--- src/rtl/cell_check_settle_ctr.sv ---
// Settle-window down-counter: load arms a SETTLE-cycle window, and sample_c
// strobes on the last cycle of each window, then the counter re-arms itself.
module cell_check_settle_ctr #(
  parameter int unsigned SETTLE = 4
) (
  input  logic clk,
  input  logic rst,
  input  logic load,
  input  logic en,
  output logic sample_c
);

  localparam int unsigned CW = (SETTLE > 1) ? $clog2(SETTLE) : 1;
  localparam logic [CW-1:0] RELOAD = CW'(SETTLE - 1);

  logic [CW-1:0] count;

  assign sample_c = en && (count == '0);

  always_ff @(posedge clk or posedge rst) begin
    if (rst) begin
      count <= '0;
    end else if (load || sample_c) begin
      count <= RELOAD;
    end else if (en) begin
      count <= count - CW'(1);
    end
  end

endmodule

--- config.mk ---
export PLATFORM = ihp-sg13g2
export DESIGN_NAME = cell_check_settle_ctr
export DESIGN_NICKNAME = d
export VERILOG_FILES = /design/src/rtl/cell_check_settle_ctr.sv
export SDC_FILE = /design/constraint.sdc
export NUM_CORES = 1
export LEC_CHECK = 0
export BUFFER_PORTS_ARGS = -buffer_cell sg13g2_buf_2
export CAP_MARGIN = 25
export CORE_AREA = 22 22 85 88
export CTS_CLUSTER_SIZE = 7
export DETAILED_ROUTE_END_ITERATION = 10
export DIE_AREA = 0 0 107 110
export GPL_TIMING_DRIVEN = 1
export HOLD_SLACK_MARGIN = 0.05
export SLEW_MARGIN = 20
export SYNTH_ARGS = -nofsm -noshare
export SYNTH_HDL_FRONTEND = slang
export SYNTH_SLANG_ARGS = --single-unit
--- constraint.sdc ---
create_clock -name clk -period 0.8 [get_ports clk]
set_input_delay 0.16 -clock clk [delete_from_list [all_inputs] [get_ports clk]]
set_output_delay 0.16 -clock clk [all_outputs]
set_load 0.005 [all_outputs]
==> results of run 1 <==
## critical path, delay by kind of cell, from the launching register on
family	cells	cell delay, ps
DFF	1	180
and+or+nand+nor	2	180
buffers and inverters	1	80
## synthesized netlist by cell type
cell type / instances
dfrbpq_1: 2
inv_1: 1
mux2_1: 1
nand2b_1: 1
nor2b_1: 2
nor2b_2: 1
or2_1: 1
or3_2: 1
## logic make-up after synthesis
family,count (synthesis)
AND/OR/NAND/NOR,6
flip-flops,2
multiplexers,1
buffers and inverters,1
## layer usage
layer / vias up / GRT usage
Metal1: 48 / -
Metal2: 23 / 0.01266
Metal3: 0 / 0.01688
Metal4: 0 / 0
Metal5: - / 0
## power by group
part	internal, uW	switching, uW
logic	15.0	6.26
clock network	72.6	34.4
registers	135	2.97
## per-stage QoR
step / area, sq um / total power, uW / setup WS (ps) / cells
after floorplan: 185.1 / 152.3 / 264.3 / 10
after global placement: 221.4 / 159.1 / 126.9 / 14
after detailed placement: 221.4 / 160.5 / 109.0 / 14
after CTS: 248.6 / 271.1 / 50.72 / 17
after global routing: 248.6 / 284.3 / 4.487 / 17
final: 248.6 / 266.5 / 65.04 / 17
## area by class of cell
cell class | instances | area (sq um) | share of cell area
Inverter | 1 | 5.443 | 0.02190
Clock buffer | 3 | 27.22 | 0.1095
Sequential cell | 2 | 97.98 | 0.3942
Multi-Input combinational cell | 7 | 81.65 | 0.3285
Timing Repair Buffer | 4 | 36.29 | 0.1460
## worst paths after layout
kind / slack, ps / cells after the start / end
max reg2reg: 270 / 2 / count[1]
max: 70 / 3 / sample_c
min reg2reg: 370 / 2 / count[1]
min in group asynchronous: 250 / 2 / count[0]
min: 240 / 2 / count[0]
max in group asynchronous: 530 / 2 / count[1]
==> impl_results.md, run 1 <==
- Status: complete, no violations
- # IOs: 5
- CP Data Required Time: roughly 640 ps
- Die Ht: about 110 um
- Resized Gates After CTS: 0
- Clk root buf: buf_2
- Share of layout cells above drive strength 1: 0.5294
- Final Max Tran Viols: 0
- P&R area growth vs syn: 34.31%
- Final Hold Fails: 0
- Post-route antenna net violation count: 0
- Metal2 wire length: around 170 um
- Critical-path top delay cell: dfrbpq_1
- Setup TNS: 0 ps
- TritonRoute pass-1 iters: 4
- Final critical-path share of the clock period: 0.9187
- First-pass GRT wire length: slightly below 600 um
- Metal3 wire length: about 260 um
- Crit Path Max Fanout: 3
- Hold Path Class: primary input to register
- Filler cells: ~330
- Area fraction of the dominant cell type after synthesis: 0.5294
- Type of the worst setup path: register to output port
- Largest Register: count
- DP Wirelength: 354.4 um
- Synth unique cells: 8
- CP max stage delay: 180 ps
- Total track usage: 0.007548
- Fmax: about 1400 MHz
- CTS clk-pin slew, worst paths: roughly 20 ps
- RSZ-0062 raised after global routing: false
- Largest family of logic cells by synthesized area: simple AND/OR/NAND/NOR gates
- Seq/Total Area, Yosys: 0.5294
- Max_slew headroom: 0.9730
- Drt drc: 0
- Finished Core Util: 0.06152
- Post-Syn Nets: 14
- P_leak: between 0.2 and 0.25 uW
- Mean routed wirelength per cell: roughly 25 um
- # setup viols final: 0
- Postcts setup bufs: 0
- Mapped Cells: 10
- Least-Margin Pin Slew: ~68 ps
- Max-fanout violation count: 0
- Pwr dens: around 1100 nW/um^2
- Routed WL: about 430 um
- Syn Std Cell Area: 185.1 sq um
- Die area: around 12,000 sq um
- # H-tree levels: 1
- Vias in the first global route: 87
- Top flop regs: count (2)
- Yosys top cell by area: dfrbpq_1
- Initial antenna violation count: 0
- Commonest cells after routing, fill and taps aside: buf_2, nor2b_1, dfrbpq_1
- Die outline width: 107 um
- Vias/cell: ~4.2
- Maxcap violations: 0
- Post-synthesis mux area share: 0.09804
- Simple-gate share of the synthesized area: 0.3431
- Max reg flops: 2
- Peak VDD IR: ~1800 uV
- CP startpoint kind: register
- Fin nets: 23
- Reg2reg start: count[0]
- Pin count of the biggest net entering global routing: 4
- Clock skew: around 0.64 ps
- Synth warn: 1
- Crit-path cells: nor2b_2 -> nor2b_1 -> buf_2
- Top cells by area, synth: dfrbpq_1, mux2_1, nor2b_1
- Core footprint: a little over 4000 sq um
- Avg Inst Size Synth: ~19 sq um
- Hold Slack: ~240 ps
- Most common cell after layout, fill and taps aside: buf_2
- TAP cells: 0
- Setup crit end kind: output port
- Initial DRC Count: 4
- Hold-fix buffers, CTS: 0
- Longest Clk Path Bufs: 2
- CP startpoint: count[0]
- Routability cong.: around 0.48
- Number of synthesized register bits: 2
- Initial Util: 0.04580
- Routed wl Metal4: 0 um
- Site Rows: 17
- HP Start: load
- Post-layout min period: approximately 730 ps
- Critical Path AT: roughly 570 ps
- # diodes: 0
- Later-pin clock latency in the skew report: between 100 and 150 ps
- Xor/xnor share of the synthesized area: 0
- Compound-Gate Fraction of Synth Area: 0
- Port bufs: 4
- Grt ovf: 0
- TritonCTS clock tree: built
- Number of buffers created by CTS: 3
- Vias: 71
- Num Clock Sinks: 2
- Top Metal Used: Metal3
(Power assumes the default switching activity.)
==> run 2, diff against run 1 <==
--- a/config.mk
+++ b/config.mk
@@ -13,6 +13,7 @@
 export DIE_AREA = 0 0 107 110
 export GPL_TIMING_DRIVEN = 1
 export HOLD_SLACK_MARGIN = 0.05
+export PLACE_DENSITY = 0.3
 export SLEW_MARGIN = 20
 export SYNTH_ARGS = -nofsm -noshare
 export SYNTH_HDL_FRONTEND = slang
==> run 2 against run 1 <==
- critical path depth did not move
- die area stayed put
- non-clock buffer count unchanged
- sequential power about the same
- critical path type unchanged
- cell area unchanged
- sequential cell count unchanged
- combinational power hardly changed
==> impl_results.md, run 2 (synthesis results as in run 1) <==
- Initial Util: 0.04580
- Final worst slack: about 67 ps
- Resized Gates After CTS: 0
- # H-tree levels: 1
- CP max stage delay: approximately 180 ps
- Core footprint: about 4000 sq um
- RSZ-0062 raised after global routing: false
- Top flop regs: count (2)
- Clock skew: 0.5475 ps
- Filler cells: 332
- Fin nets: 23
- Status: complete, no violations
- First-pass GRT wire length: ~600 um
- Routed WL: 433 um
- Routability cong.: 0.4669
- Critical Path AT: about 570 ps
- P&R area growth vs syn: 34.31%
- Pin count of the biggest net entering global routing: 4
- Fmax: 1364 MHz
- Crit path buffers/inverters: 1
- Int Power: around 220 uW
- Port bufs: 4
- Largest Register: count
- Vias/cell: slightly below 4
- Final critical-path share of the clock period: 0.9164
- Hold-fix buffers, CTS: 0
- Peak VDD IR: between 1500 and 2000 uV
- Die Ht: 110 um
- CP Data Required Time: ~640 ps
- Max reg flops: 2
- Hold Slack: 231.1 ps
- Comb pwr share: 0.080
- Overall Power: around 270 uW
- Switch Pwr: roughly 47 uW
- Switching Share: 0.1730
- TritonRoute pass-1 iters: 2
- Initial antenna violation count: 0
- Flop pwr share: 0.511
- Pre-CTS setup slack: just under 100 ps
- Longest Clk Path Bufs: 2
- Initial DRC Count: 3
- Vias in the first global route: 85
- Mean routed wirelength per cell: 25.47 um
- Maxcap violations: 0
- TAP cells: 0
- Clock share of power: 0.410
- Most common cell after layout, fill and taps aside: buf_2
- Max-fanout violation count: 0
- Clk root buf: buf_2
- Post-route antenna net violation count: 0
- Die outline width: between 100 and 150 um
- Vias: 67
- Postcts setup bufs: 0
- Grt ovf: 0
- Num Clock Sinks: 2
- # diodes: 0
- P_leak: roughly 0.23 uW
- Post-layout min period: between 700 and 800 ps
- Later-pin clock latency in the skew report: roughly 130 ps
- Drt drc: 0
- Site Rows: 17
- Crit path max-delay family: flip-flops
- Crit-path cells: nor2b_2 -> nor2b_1 -> buf_2
- Pwr dens: 1085 nW/um^2
- Setup TNS: 0 ps
- CTS clk-pin slew, worst paths: 20 ps
- Number of buffers created by CTS: 3
- Total track usage: 0.007188
- Finished Core Util: 0.06152
- Max_slew headroom: 0.9713
- Die area: about 12,000 sq um
- Final Max Tran Viols: 0
- Hold Path Class: primary input to register
- Share of layout cells above drive strength 1: 0.5294
- TritonCTS clock tree: built
- Type of the worst setup path: register to output port
- Commonest cells after routing, fill and taps aside: buf_2, nor2b_1, dfrbpq_1
- # setup viols final: 0
- Critical-path top delay cell: dfrbpq_1
- Final Hold Fails: 0
- Reg area: a little under 100 sq um
- # IOs: 5
- Setup crit end kind: output port
- Multi-input gate area: ~82 sq um
- Least-Margin Pin Slew: 71.91 ps
- CP startpoint kind: register
- Crit Path Max Fanout: 3
run 2: layer usage:
layer / part of all wire / GRT usage / up-vias / wire (um)
Metal5: 0 / 0 / - / 0
Metal4: 0 / 0 / 0 / 0
Metal3: 0.53 / 0.01433 / 0 / 231
Metal2: 0.46 / 0.01430 / 20 / 201
Metal1: - / - / 47 / -
run 2: path summary, 6_finish.rpt:
check / from / endpoint / slack [ps] / depth (start not counted)
max in group asynchronous: rst / count[0] / 530 / 2
max reg2reg: count[0] / count[1] / 270 / 2
max: count[0] / sample_c / 70 / 3
min: load / count[0] / 230 / 2
min in group asynchronous: rst / count[1] / 250 / 2
min reg2reg: count[1] / count[1] / 360 / 2
run 2: final cells by class:
type	count	share of cell area
Clock buffer	3	0.1095
Timing Repair Buffer	4	0.1460
Sequential cell	2	0.3942
Multi-Input combinational cell	7	0.3285
Inverter	1	0.02190
run 2: power groups by stage:
stage                     Sequential, uW  Combinational [uW]  Clock [uW]
after floorplan                      138                14.3           0
after global placement               139                22.1           0
after detailed placement             139                21.9           0
after CTS                            138                22.0         115
after global routing                 138                23.6         132
final                                138                21.5         110
run 2: through the flow:
stage / cells / instance area (sq um)
2_1_floorplan: 10 / 185.1
3_3_place_gp: 14 / 221.4
3_5_place_dp: 14 / 221.4
4_1_cts: 17 / 248.6
5_1_grt: 17 / 248.6
6_report: 17 / 248.6
==> run 3, diff against run 2 <==
--- a/config.mk
+++ b/config.mk
@@ -7,10 +7,10 @@
 export LEC_CHECK = 0
 export BUFFER_PORTS_ARGS = -buffer_cell sg13g2_buf_2
 export CAP_MARGIN = 25
-export CORE_AREA = 22 22 85 88
+export CORE_AREA = 18 18 81 84
 export CTS_CLUSTER_SIZE = 7
 export DETAILED_ROUTE_END_ITERATION = 10
-export DIE_AREA = 0 0 107 110
+export DIE_AREA = 0 0 99 102
 export GPL_TIMING_DRIVEN = 1
 export HOLD_SLACK_MARGIN = 0.05
 export PLACE_DENSITY = 0.3
==> run 3 against run 2 <==
- sequential power about the same
- via count is 30% higher
- hold slack gained 13 ps
- total power grew 0.63%
- worst setup slack got worse by 0.98 ps
- critical endpoint unchanged
- highest routed layer unchanged
==> impl_results.md, run 3 (synthesis results as in run 1) <==
- Status: complete, no violations
- Num Clock Sinks: 2
- Pwr dens: ~1000 nW/um^2
- GR Layer Usage Metal4: 0
- Drt drc: 0
- FF-to-FF setup slack: between 150 and 200 ps
- R2r endpoint: count[1]
- Vias: 87
- Placed cell area: ~220 sq um
- Metal2 track demand over resource: 0.009403
- Fin nets: 24
- CP Capture Point: sample_c
- P_leak: about 0.23 uW
- Die outline width: 99 um
- Most common cell after layout, fill and taps aside: buf_2
- Longest Clk Path Bufs: 2
- Initial antenna violation count: 0
- # IOs: 5
- Setup crit end kind: output port
- Initial Util: 0.04615
- Routability cong.: about 0.46
- Metal3 wire length: around 350 um
- CP Data Required Time: between 600 and 700 ps
- Commonest cells after routing, fill and taps aside: buf_2, nor2b_2
- Critical Path AT: between 500 and 600 ps
- GR peak layer: Metal3
- # setup viols final: 0
- # H-tree levels: 1
- Final Instance Area: roughly 260 sq um
- Total track usage: 0.009074
- Final Hold Fails: 0
- Maxcap violations: 0
- Number of buffers created by CTS: 3
- Grt ovf: 0
- Max_slew headroom: 0.9716
- Clk root buf: buf_2
- Final Max Tran Viols: 0
- Mean routed wirelength per cell: 24.39 um
- Finished Core Util: 0.06516
- Overall Power: approximately 270 uW
- # diodes: 0
- RSZ-0062 raised after global routing: true
- Peak VDD IR: approximately 1800 uV
- Post-route antenna net violation count: 0
- TritonCTS clock tree: built
- Hold-fix buffers, CTS: 0
- Pin count of the biggest net entering global routing: 4
- Largest Register: count
- Vias/cell: between 4 and 5
- Hold Path Class: primary input to register
- TAP cells: 0
- Crit Path Max Fanout: 3
- Site Rows: 17
- Metal2 wire length: 93 um
- Later-pin clock latency in the skew report: approximately 130 ps
- Hold Slack: between 200 and 250 ps
- Worst reg2reg path depth: 3
- Least-Margin Pin Slew: just over 70 ps
- TritonRoute pass-1 iters: 2
- Routed wl Metal4: 0 um
- Port bufs: 4
- Max-fanout violation count: 0
- Core footprint: 4010 sq um
- Final critical-path share of the clock period: 0.9176
- Die area: 10,100 sq um
- Vias in the first global route: ~100
- GR Layer Usage Metal3: 0.02490
- Clock skew: 1.424 ps
- Share of layout cells above drive strength 1: 0.6111
- CP startpoint kind: register
- CP startpoint: count[0]
- Top flop regs: count (2)
- Routed WL: 439 um
- Die Ht: between 100 and 150 um
- Initial DRC Count: 10
- Type of the worst setup path: register to output port
- First-pass GRT wire length: about 700 um
- Fmax: ~1400 MHz
- Max reg flops: 2
- Reg2reg start: count[0]
- CTS clk-pin slew, worst paths: about 20 ps
- Setup TNS: 0 ps
- Filler cells: ~320
- P&R area growth vs syn: 41.18%
- Post-layout min period: approximately 730 ps
run 3: cell types whose count changed in the layout (fill, tap and decap cells not counted):
cell	before	now
buf_1	0	1
dfrbpq_1	2	1
dfrbpq_2	0	1
nor2b_1	2	1
nor2b_2	1	2
run 3: cell type report:
| type | count | area, sq um | area share |
|---|---|---|---|
| inverters | 1 | 5.443 | 0.02083 |
| clock buffers | 3 | 27.22 | 0.1042 |
| flip-flops and latches | 2 | 99.79 | 0.3819 |
| repair buffers | 5 | 43.55 | 0.1667 |
| multi-input cells | 7 | 85.28 | 0.3264 |
run 3: per-layer routing:
layer	vias to the layer above	part of all wire
Metal1	49	-
Metal2	38	0.21
Metal3	0	0.79
Metal4	0	0
Metal5	-	0
run 3: repair_timing:
item	4_1_cts	5_1_grt
setup endpoints to repair	0	1
hold endpoints to repair	0	0
setup buffers	0	1
gates resized for setup	0	2
run 3: how the worst min path moves through the flow:
stage | start | endpoint | slack (ps) | cells past startpoint
detailed placement | count[1] | count[1] | 360 | 2
finish | load | count[0] | 240 | 2
CTS | load | count[0] | 230 | 2
global route | load | count[0] | 240 | 2
global placement | count[1] | count[1] | 350 | 2
floorplan | load | count[0] | 290 | 1
run 3: per-stage QoR:
stage,setup WS [ps],cells
2_1_floorplan,264.3,10
4_1_cts,26.56,17
3_5_place_dp,93.06,14
6_report,65.92,18
3_3_place_gp,96.90,14
5_1_grt,-9.973,18
run 3: worst max-delay path, stage by stage, from the launching register on:
cell      delay [ps]
dfrbpq_2         180
nor2b_2           70
nor2b_2          110
buf_2             80
run 3: where the power goes:
part           internal (uW)  switching (uW)
combinational           16.5            7.38
clock                   72.6            34.7
sequential               136            3.37
